===== config.mk =====
export PLATFORM = ihp-sg13g2
export DESIGN_NAME = vec_mag_iter
export DESIGN_NICKNAME = d
export VERILOG_FILES = /design/src/rtl/vec_mag_iter.sv
export SDC_FILE = /design/constraint.sdc
export NUM_CORES = 1
export LEC_CHECK = 0
export BUFFER_PORTS_ARGS = -buffer_cell sg13g2_buf_2
export CAP_MARGIN = 5
export CORE_ASPECT_RATIO = 1.4
export CORE_UTILIZATION = 45
export CTS_BUF_LIST = sg13g2_buf_4
export DETAILED_ROUTE_END_ITERATION = 12
export GPL_TIMING_DRIVEN = 0
export SYNTH_ARGS = -nofsm -noshare
export SYNTH_HDL_FRONTEND = slang
export SYNTH_SLANG_ARGS = --single-unit

===== constraint.sdc =====
create_clock -name clk -period 5.2 [get_ports clk]
set_input_delay 0 -clock clk [delete_from_list [all_inputs] [get_ports clk]]
set_output_delay 0 -clock clk [all_outputs]
set_load 0.005 [all_outputs]

===== src/rtl/vec_mag_iter.sv =====
// Iterative vector magnitude: floor (or rounded, with MAG_ROUND_EN) sqrt of x^2+y^2[+z^2].
// Latency 2W+2 cycles from accept to out_valid; in_ready only in IDLE, result held in DONE until out_ready.
module vec_mag_iter #(
    parameter int W  = 8,
    parameter int CH = 2
) (
    input  logic         clk,
    input  logic         rst_n,
    input  logic [W-1:0] in_x,
    input  logic [W-1:0] in_y,
    input  logic [W-1:0] in_z,
    input  logic         in_valid,
    output logic         in_ready,
    output logic [W:0]   out_mag,
    output logic         out_valid,
    input  logic         out_ready,
    output logic         busy
);

    localparam int S  = 2 * W + 2;
    localparam int RW = W + 2;
    localparam int CW = $clog2(W + 2);

    typedef enum logic [2:0] {
        IDLE,
        SQ,
        SUM,
        SQRT,
        DONE
    } state_t;

    state_t                   state_q, state_d;
    logic [CH-1:0][W-1:0]     comp_in;
    logic [CH-1:0][W-1:0]     mplr_q, mplr_d;
    logic [CH-1:0][2*W-1:0]   mcand_q, mcand_d;
    logic [CH-1:0][2*W-1:0]   acc_q, acc_d;
    logic [S-1:0]             rad_q, rad_d;
    logic [RW-1:0]            rem_q, rem_d;
    logic [W-1:0]             root_q, root_d;
    logic [W:0]               mag_q, mag_d;
    logic [CW-1:0]            cnt_q, cnt_d;
    logic                     vld_q, vld_d;
    logic                     busy_q, busy_d;

    logic [S-1:0]             sum;
    logic [RW+1:0]            win;
    logic [RW+1:0]            trial;
    logic                     fits;
    logic [RW-1:0]            rem_nx;
    logic [W:0]               root_nx;

    assign comp_in[0] = in_x;
    assign comp_in[1] = in_y;

    generate
        if (CH == 3) begin : g_z
            assign comp_in[CH-1] = in_z;
        end else begin : g_no_z
            logic unused_z;
            assign unused_z = ^in_z;
        end
    endgenerate

    always_comb begin
        sum = '0;
        for (int c = 0; c < CH; c++) begin
            sum = sum + S'(acc_q[c]);
        end
    end

    // One root digit per cycle: bring down the next two radicand bits, try (root<<2)|1.
    assign win     = {rem_q, rad_q[S-1 -: 2]};
    assign trial   = {2'b00, root_q, 2'b01};
    assign fits    = (trial <= win);
    assign rem_nx  = fits ? RW'(win - trial) : RW'(win);
    assign root_nx = {root_q, fits};

    always_comb begin
        state_d = state_q;
        mplr_d  = mplr_q;
        mcand_d = mcand_q;
        acc_d   = acc_q;
        rad_d   = rad_q;
        rem_d   = rem_q;
        root_d  = root_q;
        mag_d   = mag_q;
        cnt_d   = cnt_q;
        case (state_q)
            IDLE: begin
                if (in_valid) begin
                    for (int c = 0; c < CH; c++) begin
                        mplr_d[c]  = comp_in[c];
                        mcand_d[c] = {{W{1'b0}}, comp_in[c]};
                    end
                    acc_d   = '0;
                    rad_d   = '0;
                    rem_d   = '0;
                    root_d  = '0;
                    cnt_d   = '0;
                    state_d = SQ;
                end
            end
            SQ: begin
                for (int c = 0; c < CH; c++) begin
                    if (mplr_q[c][0]) begin
                        acc_d[c] = acc_q[c] + mcand_q[c];
                    end
                    mcand_d[c] = mcand_q[c] << 1;
                    mplr_d[c]  = mplr_q[c] >> 1;
                end
                cnt_d = cnt_q + 1'b1;
                if (cnt_q == CW'(W - 1)) begin
                    cnt_d   = '0;
                    state_d = SUM;
                end
            end
            SUM: begin
                rad_d   = sum;
                rem_d   = '0;
                root_d  = '0;
                cnt_d   = '0;
                state_d = SQRT;
            end
            SQRT: begin
                rad_d  = rad_q << 2;
                rem_d  = rem_nx;
                root_d = root_nx[W-1:0];
                cnt_d  = cnt_q + 1'b1;
                if (cnt_q == CW'(W)) begin
                    cnt_d = '0;
`ifdef MAG_ROUND_EN
                    // Final remainder S - r^2 exceeding r means sqrt(S) >= r + 0.5.
                    if (rem_nx > {1'b0, root_nx}) begin
                        mag_d = root_nx + {{W{1'b0}}, 1'b1};
                    end else begin
                        mag_d = root_nx;
                    end
`else
                    mag_d = root_nx;
`endif
                    state_d = DONE;
                end
            end
            DONE: begin
                if (out_ready) begin
                    state_d = IDLE;
                end
            end
            default: begin
                state_d = IDLE;
            end
        endcase
    end

    assign vld_d  = (state_d == DONE);
    assign busy_d = (state_d != IDLE);

    always_ff @(posedge clk or negedge rst_n) begin
        if (!rst_n) begin
            state_q <= IDLE;
            mplr_q  <= '0;
            mcand_q <= '0;
            acc_q   <= '0;
            rad_q   <= '0;
            rem_q   <= '0;
            root_q  <= '0;
            mag_q   <= '0;
            cnt_q   <= '0;
            vld_q   <= 1'b0;
            busy_q  <= 1'b0;
        end else begin
            state_q <= state_d;
            mplr_q  <= mplr_d;
            mcand_q <= mcand_d;
            acc_q   <= acc_d;
            rad_q   <= rad_d;
            rem_q   <= rem_d;
            root_q  <= root_d;
            mag_q   <= mag_d;
            cnt_q   <= cnt_d;
            vld_q   <= vld_d;
            busy_q  <= busy_d;
        end
    end

    assign in_ready  = (state_q == IDLE);
    assign out_mag   = mag_q;
    assign out_valid = vld_q;
    assign busy      = busy_q;

endmodule


===== ihp-sg13g2_excerpts/config.mk =====
# Some lines of ihp-sg13g2/config.mk
# The design's config.mk overrides what is set with ?=.
export DONT_USE_CELLS += \
sg13g2_lgcp_1 \
sg13g2_sighold \
sg13g2_slgcp_1 \
sg13g2_dfrbp_2
export CORE_MARGIN ?= 17.5
export PLACE_DENSITY ?= 0.65
export MIN_ROUTING_LAYER    ?= Metal2
export MAX_ROUTING_LAYER    ?= Metal5

===== ihp-sg13g2_excerpts/tech.lef =====
# Some lines of ihp-sg13g2/lef/sg13g2_tech.lef
LAYER Metal2
  TYPE ROUTING ;
  DIRECTION VERTICAL ;
  PITCH 0.48 ;
  WIDTH 0.20 ;
END Metal2
LAYER Metal3
  TYPE ROUTING ;
  DIRECTION HORIZONTAL ;
  PITCH 0.42 ;
  WIDTH 0.20 ;
END Metal3
LAYER Metal4
  TYPE ROUTING ;
  DIRECTION VERTICAL ;
  PITCH 0.48 ;
  WIDTH 0.20 ;
END Metal4
LAYER Metal5
  TYPE ROUTING ;
  DIRECTION HORIZONTAL ;
  PITCH 0.42 ;
  WIDTH 0.20 ;
END Metal5
# Some lines of ihp-sg13g2/lef/sg13g2_stdcell.lef
SITE CoreSite
  CLASS CORE ;
  SIZE 0.48 BY 3.78 ;
END CoreSite

===== ihp-sg13g2_excerpts/setRC.tcl =====
# Some lines of ihp-sg13g2/setRC.tcl
# kohm/um and pF/um, for estimates until the routed wires are extracted.
set_layer_rc -layer Metal2 -resistance 2.53519E-03 -capacitance 1.69121E-04
set_layer_rc -layer Metal3 -resistance 1.54329E-03 -capacitance 1.82832E-04
set_layer_rc -layer Metal4 -resistance 6.31424E-04 -capacitance 1.66454E-04
set_layer_rc -layer Metal5 -resistance 6.84051E-04 -capacitance 8.57431E-05
set_wire_rc -signal -resistance 2.07259E-03 -capacitance 1.73072E-04
set_wire_rc -clock -resistance 2.48603E-03 -capacitance 1.44812E-04

===== ihp-sg13g2_excerpts/cells.lib =====
/* Parts of the Liberty data used for synthesis and timing (excerpt, values as in the source).
   Cells: for some kinds of gate, the type with the most instances after synthesis. Some cells of
   the worst setup path after layout are included. Delay tables are given for some arcs of that
   path. Everything else is left out. */
/* ihp-sg13g2/lib/sg13g2_stdcell_typ_1p20V_25C.lib */
library (sg13g2_stdcell_typ_1p20V_25C) {
  delay_model : table_lookup;
  capacitive_load_unit (1,pf);
  leakage_power_unit : "1pW";
  time_unit : "1ns";
  voltage_unit : "1V";
  nom_temperature : 25;
  nom_voltage : 1.2;
  operating_conditions (sg13g2_stdcell_typ_1p20V_25C) {
    process : 1;
    temperature : 25;
    voltage : 1.2;
  }
  lu_table_template (TIMING_DELAY_7x7ds1) {
    variable_1 : input_net_transition;
    variable_2 : total_output_net_capacitance;
  }
  cell (sg13g2_and2_1) {
    area : 9.072;
    pin (X) {
      direction : "output";
      function : "(A*B)";
      max_capacitance : 0.3;
      timing () {
        related_pin : "B";
        timing_sense : positive_unate;
        timing_type : combinational;
        cell_rise (TIMING_DELAY_7x7ds1) {
          index_1 ("0.0186, 0.0966, 0.174, 0.3294, 0.6408, 1.263, 2.5074");
          index_2 ("0.001, 0.0234, 0.039, 0.0648, 0.108, 0.18, 0.3");
          values ( \
            "0.0708644, 0.139707, 0.183297, 0.254913, 0.374553, 0.573992, 0.906072", \
            "0.101782, 0.171414, 0.21506, 0.286705, 0.406499, 0.60576, 0.938076", \
            "0.12286, 0.19369, 0.237393, 0.309169, 0.428788, 0.628273, 0.960245", \
            "0.153264, 0.226618, 0.270243, 0.341977, 0.461873, 0.661303, 0.993491", \
            "0.194895, 0.275986, 0.319144, 0.390797, 0.510158, 0.709518, 1.04161", \
            "0.249501, 0.343695, 0.388548, 0.460117, 0.57928, 0.778562, 1.11102", \
            "0.321032, 0.436225, 0.485923, 0.559083, 0.679413, 0.879465, 1.2122" \
          );
        }
      }
    }
    pin (A) {
      direction : "input";
      capacitance : 0.00254256;
    }
    pin (B) {
      direction : "input";
      capacitance : 0.00253612;
    }
  }
  cell (sg13g2_buf_1) {
    area : 7.2576;
    cell_leakage_power : 110.317;
    pin (X) {
      direction : "output";
      function : "A";
      max_capacitance : 0.3;
      timing () {
        related_pin : "A";
        timing_sense : positive_unate;
        timing_type : combinational;
        cell_rise (TIMING_DELAY_7x7ds1) {
          index_1 ("0.0186, 0.0966, 0.174, 0.3294, 0.6408, 1.263, 2.5074");
          index_2 ("0.001, 0.0234, 0.039, 0.0648, 0.108, 0.18, 0.3");
          values ( \
            "0.0497009, 0.115315, 0.158891, 0.230819, 0.350969, 0.551218, 0.884669", \
            "0.0829743, 0.149228, 0.192875, 0.26469, 0.385024, 0.585176, 0.91895", \
            "0.103788, 0.170779, 0.214343, 0.286279, 0.406452, 0.606907, 0.940268", \
            "0.132908, 0.202704, 0.246186, 0.317797, 0.437829, 0.63809, 0.971759", \
            "0.172056, 0.249008, 0.292117, 0.363637, 0.483223, 0.683356, 1.01661", \
            "0.224761, 0.315172, 0.358203, 0.429152, 0.5489, 0.747993, 1.08054", \
            "0.295565, 0.406667, 0.45348, 0.525325, 0.64542, 0.845755, 1.1786" \
          );
        }
      }
    }
    pin (A) {
      direction : "input";
      capacitance : 0.00226339;
    }
  }
  cell (sg13g2_dfrbpq_1) {
    area : 48.9888;
    cell_leakage_power : 510.516;
    pin (Q) {
      direction : "output";
      function : "IQ";
      max_capacitance : 0.3;
    }
    pin (CLK) {
      direction : "input";
      capacitance : 0.00276968;
    }
    pin (D) {
      direction : "input";
      capacitance : 0.00141962;
    }
    pin (RESET_B) {
      direction : "input";
      capacitance : 0.00508666;
    }
    ff (IQ,IQN) {
      clear : "RESET_B'";
      clocked_on : "CLK";
      next_state : "D";
    }
  }
  cell (sg13g2_inv_1) {
    area : 5.4432;
    cell_leakage_power : 63.0032;
    pin (Y) {
      direction : "output";
      function : "!(A)";
      max_capacitance : 0.3;
    }
    pin (A) {
      direction : "input";
      capacitance : 0.00286745;
    }
  }
  cell (sg13g2_nand2_1) {
    area : 7.2576;
    cell_leakage_power : 81.2456;
    pin (Y) {
      direction : "output";
      function : "!(A*B)";
      max_capacitance : 0.3;
    }
    pin (A) {
      direction : "input";
      capacitance : 0.00288593;
    }
    pin (B) {
      direction : "input";
      capacitance : 0.00297812;
    }
  }
  cell (sg13g2_nor2b_1) {
    area : 9.072;
    pin (Y) {
      direction : "output";
      function : "!(A+!B_N)";
      max_capacitance : 0.3;
      timing () {
        related_pin : "B_N";
        timing_sense : positive_unate;
        timing_type : combinational;
        cell_rise (TIMING_DELAY_7x7ds1) {
          index_1 ("0.0186, 0.0966, 0.174, 0.3294, 0.6408, 1.263, 2.5074");
          index_2 ("0.001, 0.0234, 0.039, 0.0648, 0.108, 0.18, 0.3");
          values ( \
            "0.0718906, 0.203199, 0.292994, 0.441362, 0.689935, 1.10338, 1.79305", \
            "0.105429, 0.236985, 0.327056, 0.475574, 0.724119, 1.13847, 1.82787", \
            "0.126989, 0.258726, 0.348764, 0.49739, 0.746092, 1.15988, 1.85035", \
            "0.15766, 0.290193, 0.380441, 0.529099, 0.777586, 1.19165, 1.88131", \
            "0.199678, 0.335331, 0.425212, 0.574097, 0.822785, 1.23694, 1.92687", \
            "0.257633, 0.399417, 0.489182, 0.638048, 0.887326, 1.3009, 1.99071", \
            "0.33249, 0.488753, 0.578974, 0.728364, 0.977157, 1.39116, 2.08124" \
          );
        }
      }
    }
    pin (A) {
      direction : "input";
      capacitance : 0.00292348;
    }
    pin (B_N) {
      direction : "input";
      capacitance : 0.00226593;
    }
  }
  cell (sg13g2_o21ai_1) {
    area : 9.072;
    cell_leakage_power : 126.64;
    pin (Y) {
      direction : "output";
      function : "!((A1+A2)*B1)";
      max_capacitance : 0.3;
    }
    pin (A1) {
      direction : "input";
      capacitance : 0.00337155;
    }
    pin (A2) {
      direction : "input";
      capacitance : 0.0033406;
    }
    pin (B1) {
      direction : "input";
      capacitance : 0.00320963;
    }
  }
}

[Use of the excerpt's cells after synthesis]
Cells by type
  o21ai_1: count 135, area 1224.7 sq um
  dfrbpq_1: count 133, area 6515.5 sq um
  nand2_1: count 113, area 820.1 sq um
  buf_1: count 82, area 595.1 sq um
  inv_1: count 65, area 353.8 sq um
  and2_1: count 31, area 281.2 sq um
  nor2b_1: count 9, area 81.6 sq um
  types not in the excerpt (28): count 466, area 5462.7 sq um
  total: count 1034, area 15334.8 sq um

[Worst setup path after layout, arc by arc]
Extracted parasitics: loads include the wires, and delays are computed at the effective capacitance, not at the whole load.
Start of the path
  path kind: register -> register
  launch clock arrival: 0.3963 ns
Arc by arc
  dfrbpq_1: timing arc CLK -> Q, edge in and out rise -> rise, wire delay to the input 0.0000 ns, input slew 0.0412 ns, fanout 1, load capacitance 0.0028 pF, cell delay 0.1724 ns, arrival at the output 0.5688 ns
  buf_1: timing arc A -> X, edge in and out rise -> rise, wire delay to the input 0.0000 ns, input slew 0.0235 ns, fanout 2, load capacitance 0.0103 pF, cell delay 0.0791 ns, arrival at the output 0.6478 ns
  buf_1: timing arc A -> X, edge in and out rise -> rise, wire delay to the input 0.0001 ns, input slew 0.0504 ns, fanout 8, load capacitance 0.0374 pF, cell delay 0.1679 ns, arrival at the output 0.8159 ns
  nor2b_1: timing arc B_N -> Y, edge in and out rise -> rise, wire delay to the input 0.0006 ns, input slew 0.1576 ns, fanout 4, load capacitance 0.0288 pF, cell delay 0.2848 ns, arrival at the output 1.1012 ns
  and2_1: timing arc B -> X, edge in and out rise -> rise, wire delay to the input 0.0004 ns, input slew 0.2499 ns, fanout 1, load capacitance 0.0029 pF, cell delay 0.1439 ns, arrival at the output 1.2456 ns
  buf_1: timing arc A -> X, edge in and out rise -> rise, wire delay to the input 0.0000 ns, input slew 0.0318 ns, fanout 2, load capacitance 0.0189 pF, cell delay 0.1076 ns, arrival at the output 1.3533 ns
  buf_1: timing arc A -> X, edge in and out rise -> rise, wire delay to the input 0.0001 ns, input slew 0.0844 ns, fanout 8, load capacitance 0.0542 pF, cell delay 0.2288 ns, arrival at the output 1.5822 ns
  buf_1: timing arc A -> X, edge in and out rise -> rise, wire delay to the input 0.0022 ns, input slew 0.2253 ns, fanout 3, load capacitance 0.0147 pF, cell delay 0.1549 ns, arrival at the output 1.7393 ns
  buf_1: timing arc A -> X, edge in and out rise -> rise, wire delay to the input 0.0002 ns, input slew 0.0718 ns, fanout 8, load capacitance 0.0657 pF, cell delay 0.2542 ns, arrival at the output 1.9937 ns
  buf_1: timing arc A -> X, edge in and out rise -> rise, wire delay to the input 0.0010 ns, input slew 0.2717 ns, fanout 3, load capacitance 0.0226 pF, cell delay 0.1882 ns, arrival at the output 2.1830 ns
  buf_1: timing arc A -> X, edge in and out rise -> rise, wire delay to the input 0.0004 ns, input slew 0.1015 ns, fanout 8, load capacitance 0.0476 pF, cell delay 0.2176 ns, arrival at the output 2.4010 ns
  a21oi_1: timing arc A1 -> Y, edge in and out rise -> fall, wire delay to the input 0.0011 ns, input slew 0.1985 ns, fanout 1, load capacitance 0.0050 pF, cell delay 0.1143 ns, arrival at the output 2.5164 ns
  o21ai_1: timing arc A2 -> Y, edge in and out fall -> rise, wire delay to the input 0.0001 ns, input slew 0.0776 ns, fanout 1, load capacitance 0.0047 pF, cell delay 0.1076 ns, arrival at the output 2.6241 ns
End of the path
  arrival: 2.6241 ns
  required time: 5.4570 ns
  setup slack: 2.8329 ns

==> run_results.csv <==
group,metric,value,unit
placed_design,gp_congestion,0.4892,
synthesis,synth_warnings,1,
drt,drc,0,
timing,slew_viol_final,0,
placed_design,port_buffers,31,
synthesis,synthSimpleGateAreaFrac,19.37,%
global_route,grt_pass1_vias,7249,
timing,fin_tns_setup,0,ns
die,fp.dieW,191.0,µm
timing,post-route-min-period,2.367,ns
global_route,grt_pass1_wl,51070,µm
timing,relSlewSlack,82.76,%
timing,drv_fanout,1,
die,nWellTaps,0,
global_route,grt_usage,9.289,%
synthesis,synth_top_area_cell,"dfrbpq_1",
synthesis,muxShareOfSynthArea,1.538,%
synthesis,synth_comb_area_leader,"simple AND/OR/NAND/NOR gates",
clocking,cts_setup_buffers,0,
clocking,clk_latency,0.40,ns
clocking,cts_tree,"built",
worst_setup_path,cpLargestDelayFamily,"buffers and inverters",
worst_setup_path,worstPathRequired,5.46,ns
die,dieHeight,253.4,µm
clocking,cts.sinks,133,
timing,fin_crit_sh,45.52,%
drt,ant_nets,0,
pwr,power-per-cell-area,267.0,nW/µm²
status,violations,"max-fanout violations",
clocking,cts-root-buf,"buf_4",
clocking,cts_resized,0,
timing,worst_pin_slew,0.4322,ns
die,fp-row-count,57,
drt,drt_wl_total,33250,µm
cells_and_area,n_antenna_cell,0,
cells_and_area,final_layout_size_suffix_gt1_share,10.23,%
global_route,overflow,0,
drt,wl_per_cell,27.43,µm
synthesis,syn_avg_cell_area,14.83,µm²
worst_setup_path,max_stage_delay,0.28,ns
synthesis,syn_nets,1062,
placed_design,hpwl,25980,µm
drt,drtPass1Iterations,4,
min_path,hold_path_class,"input port to async pin",
synthesis,synthFlopType,"dfrbpq_1",
drt,drt-initial-drc-count,565,
timing,setup_violations,0,
cells_and_area,area_growth_syn_to_layout,12.11,%
pwr,leakagePower,1105,nW
worst_setup_path,cp.arrival,2.62,ns
synthesis,yosysSeqAreaShare,42.49,%
clocking,cts.htree.levels,5,
drt,vias,7773,
synthesis,synthTopCellsByArea,"dfrbpq_1, o21ai_1, nand2_1",
clocking,cts_hold_buf,18,
synthesis,ys_seq_elements,133,
synthesis,synth_top_cell_area_share,42.49,%
status,outcome,"complete, but fails checks",
timing,hold_slack,0.1417,ns
synthesis,synth_area,15340,µm²
timing,skew,0.01905,ns
synthesis,ys_types,35,
die,die_area,48410,µm²
worst_setup_path,cp_max_fo,8,
worst_setup_path,worstSetupPathType,"register to register",
job,cap_violations,0,
pwr,power,4.590,mW
clocking,numCtsBuffers,49,
synthesis,synth_xor_xnor_area_share,7.099,%
pwr,peakVddDrop,6.970,mV
worst_setup_path,cp_common_cell,"buf_1",
drt,vias_per_cell,6.413,
worst_setup_path,crit_path_cell_trace,"buf_1 > buf_1 > nor2b_1 > and2_1 > buf_1 > buf_1 > buf_1 > buf_1 > buf_1 > buf_1 > a21oi_1 > o21ai_1",
cells_and_area,fin_nets,1237,
global_route,antenna_found_initial,0,
synthesis,synth_compound_area_share,18.96,%
worst_setup_path,crit_path_end_kind,"register",
timing,rsz0062_at_grt,"no",
clocking,clk_path_buf_depth,3,
cells_and_area,fillers,1968,
timing,fmax,422.5,MHz
timing,hold_viol,0,
global_route,grt_start_max_net_pins,17,
worst_setup_path,slowest_stage,"nor2b_1",
worst_setup_path,critPathLaunchType,"register",
die,io_pins,40,
die,core,33510,µm²
synthesis,syn_inst,1034,
die,start_util,45.77,%
clocking,clkTransAtPathRegs,0.04,ns
worst_setup_path,path_buf_inv,8,
per-stage QoR:
step,setup WS [ns],util (%),std cells,instance area [µm²]
after floorplan,3.382,-,1034,15340
after global placement,3.144,46.61,1065,15620
after detailed placement,2.829,48.23,1140,16160
after CTS,2.800,51.32,1212,17200
after global routing,2.582,51.32,1212,17200
final,2.833,51.32,1212,17200
metal layers:
layer / global-route usage (%) / wire length, µm / part of all wire (%) / up-vias
Metal5: 0 / 0 / 0 / -
Metal4: 0.5599 / 2463 / 7.4 / 0
Metal1: - / - / - / 3963
Metal3: 11.61 / 11820 / 36 / 265
Metal2: 26.58 / 18970 / 57 / 3545
where the power goes:
group / internal [mW] / switching, mW
Clock: 0.346 / 0.283
Sequential: 1.87 / 0.108
Combinational: 0.783 / 1.20
Total: 3.00 / 1.59
cells in the mapped netlist (21+ instances only):
cell type  count
o21ai_1      135
dfrbpq_1     133
nand2_1      113
buf_1         82
inv_1         65
a21oi_1       62
a22oi_1       61
xnor2_1       54
nor2_1        52
and2_1        31
nor3_1        31
nand2b_1      23
nand3_1       21
xor2_1        21
layout make-up:
cell class | instances | area (µm²) | area share [%]
timing repair buffer | 124 | 1119 | 6.510
buffer | 114 | 1248 | 7.260
sequential | 133 | 6516 | 37.89
multi-input combinational | 720 | 7205 | 41.90
clock buffer | 49 | 711.2 | 4.136
inverter | 67 | 368.3 | 2.142
clock inverter | 5 | 27.22 | 0.1583
cells by family after synthesis:
group | after synthesis
compound gates | 292
flops | 133
buf+inv | 181
simple gates | 340
mux | 13
xor+xnor | 75
final timing paths:
check | start | end | slack [ns] | cells after the start
setup / recovery | state_q[0] | acc_q[9] | 2.83 | 12
hold / removal | rst_n | root_q[1] | 0.14 | 3
setup reg to reg | state_q[0] | acc_q[9] | 2.83 | 12
hold reg to reg | rad_q[0] | rad_q[0] | 0.29 | 2
max in group asynchronous | rst_n | rem_q[8] | 4.36 | 5
min in group clk | in_x[7] | mplr_q[7] | 0.18 | 4
state kept, by name, indices dropped and copies added (netlist names):
name,flops
busy,1
cnt_q,4
root_q,8
rad_q,18
state_q,3
mplr_q,16
out_mag,9
rem_q,10
mcand_q,32
acc_q,32
worst reg2reg max path, stage delays in order (launching register included):
cell,delay [ns]
dfrbpq_1,0.17
buf_1,0.08
buf_1,0.17
nor2b_1,0.29
and2_1,0.14
buf_1,0.11
buf_1,0.23
buf_1,0.16
buf_1,0.25
buf_1,0.19
buf_1,0.22
a21oi_1,0.12
o21ai_1,0.11
cell usage in the layout (no fill, tap or decap), types with 3 or more instances in the layout:
cell type        n
a21o_1          19
a21oi_1         62
a221oi_1        13
a22oi_1         61
and2_1          31
buf_1          157
buf_16           3
buf_2           35
buf_4           61
buf_8           13
dfrbpq_1       133
dlygate4sd3_1   18
inv_1           70
mux2_1          13
nand2_1        113
nand2b_1        23
nand3_1         21
nand4_1         11
nor2_1          52
nor2b_1          9
nor3_1          31
nor4_1           7
nor4_2           5
o21ai_1        135
or2_1           16
or3_1           12
xnor2_1         54
xor2_1          21
No activity file was read; power rests on OpenSTA's default activity.
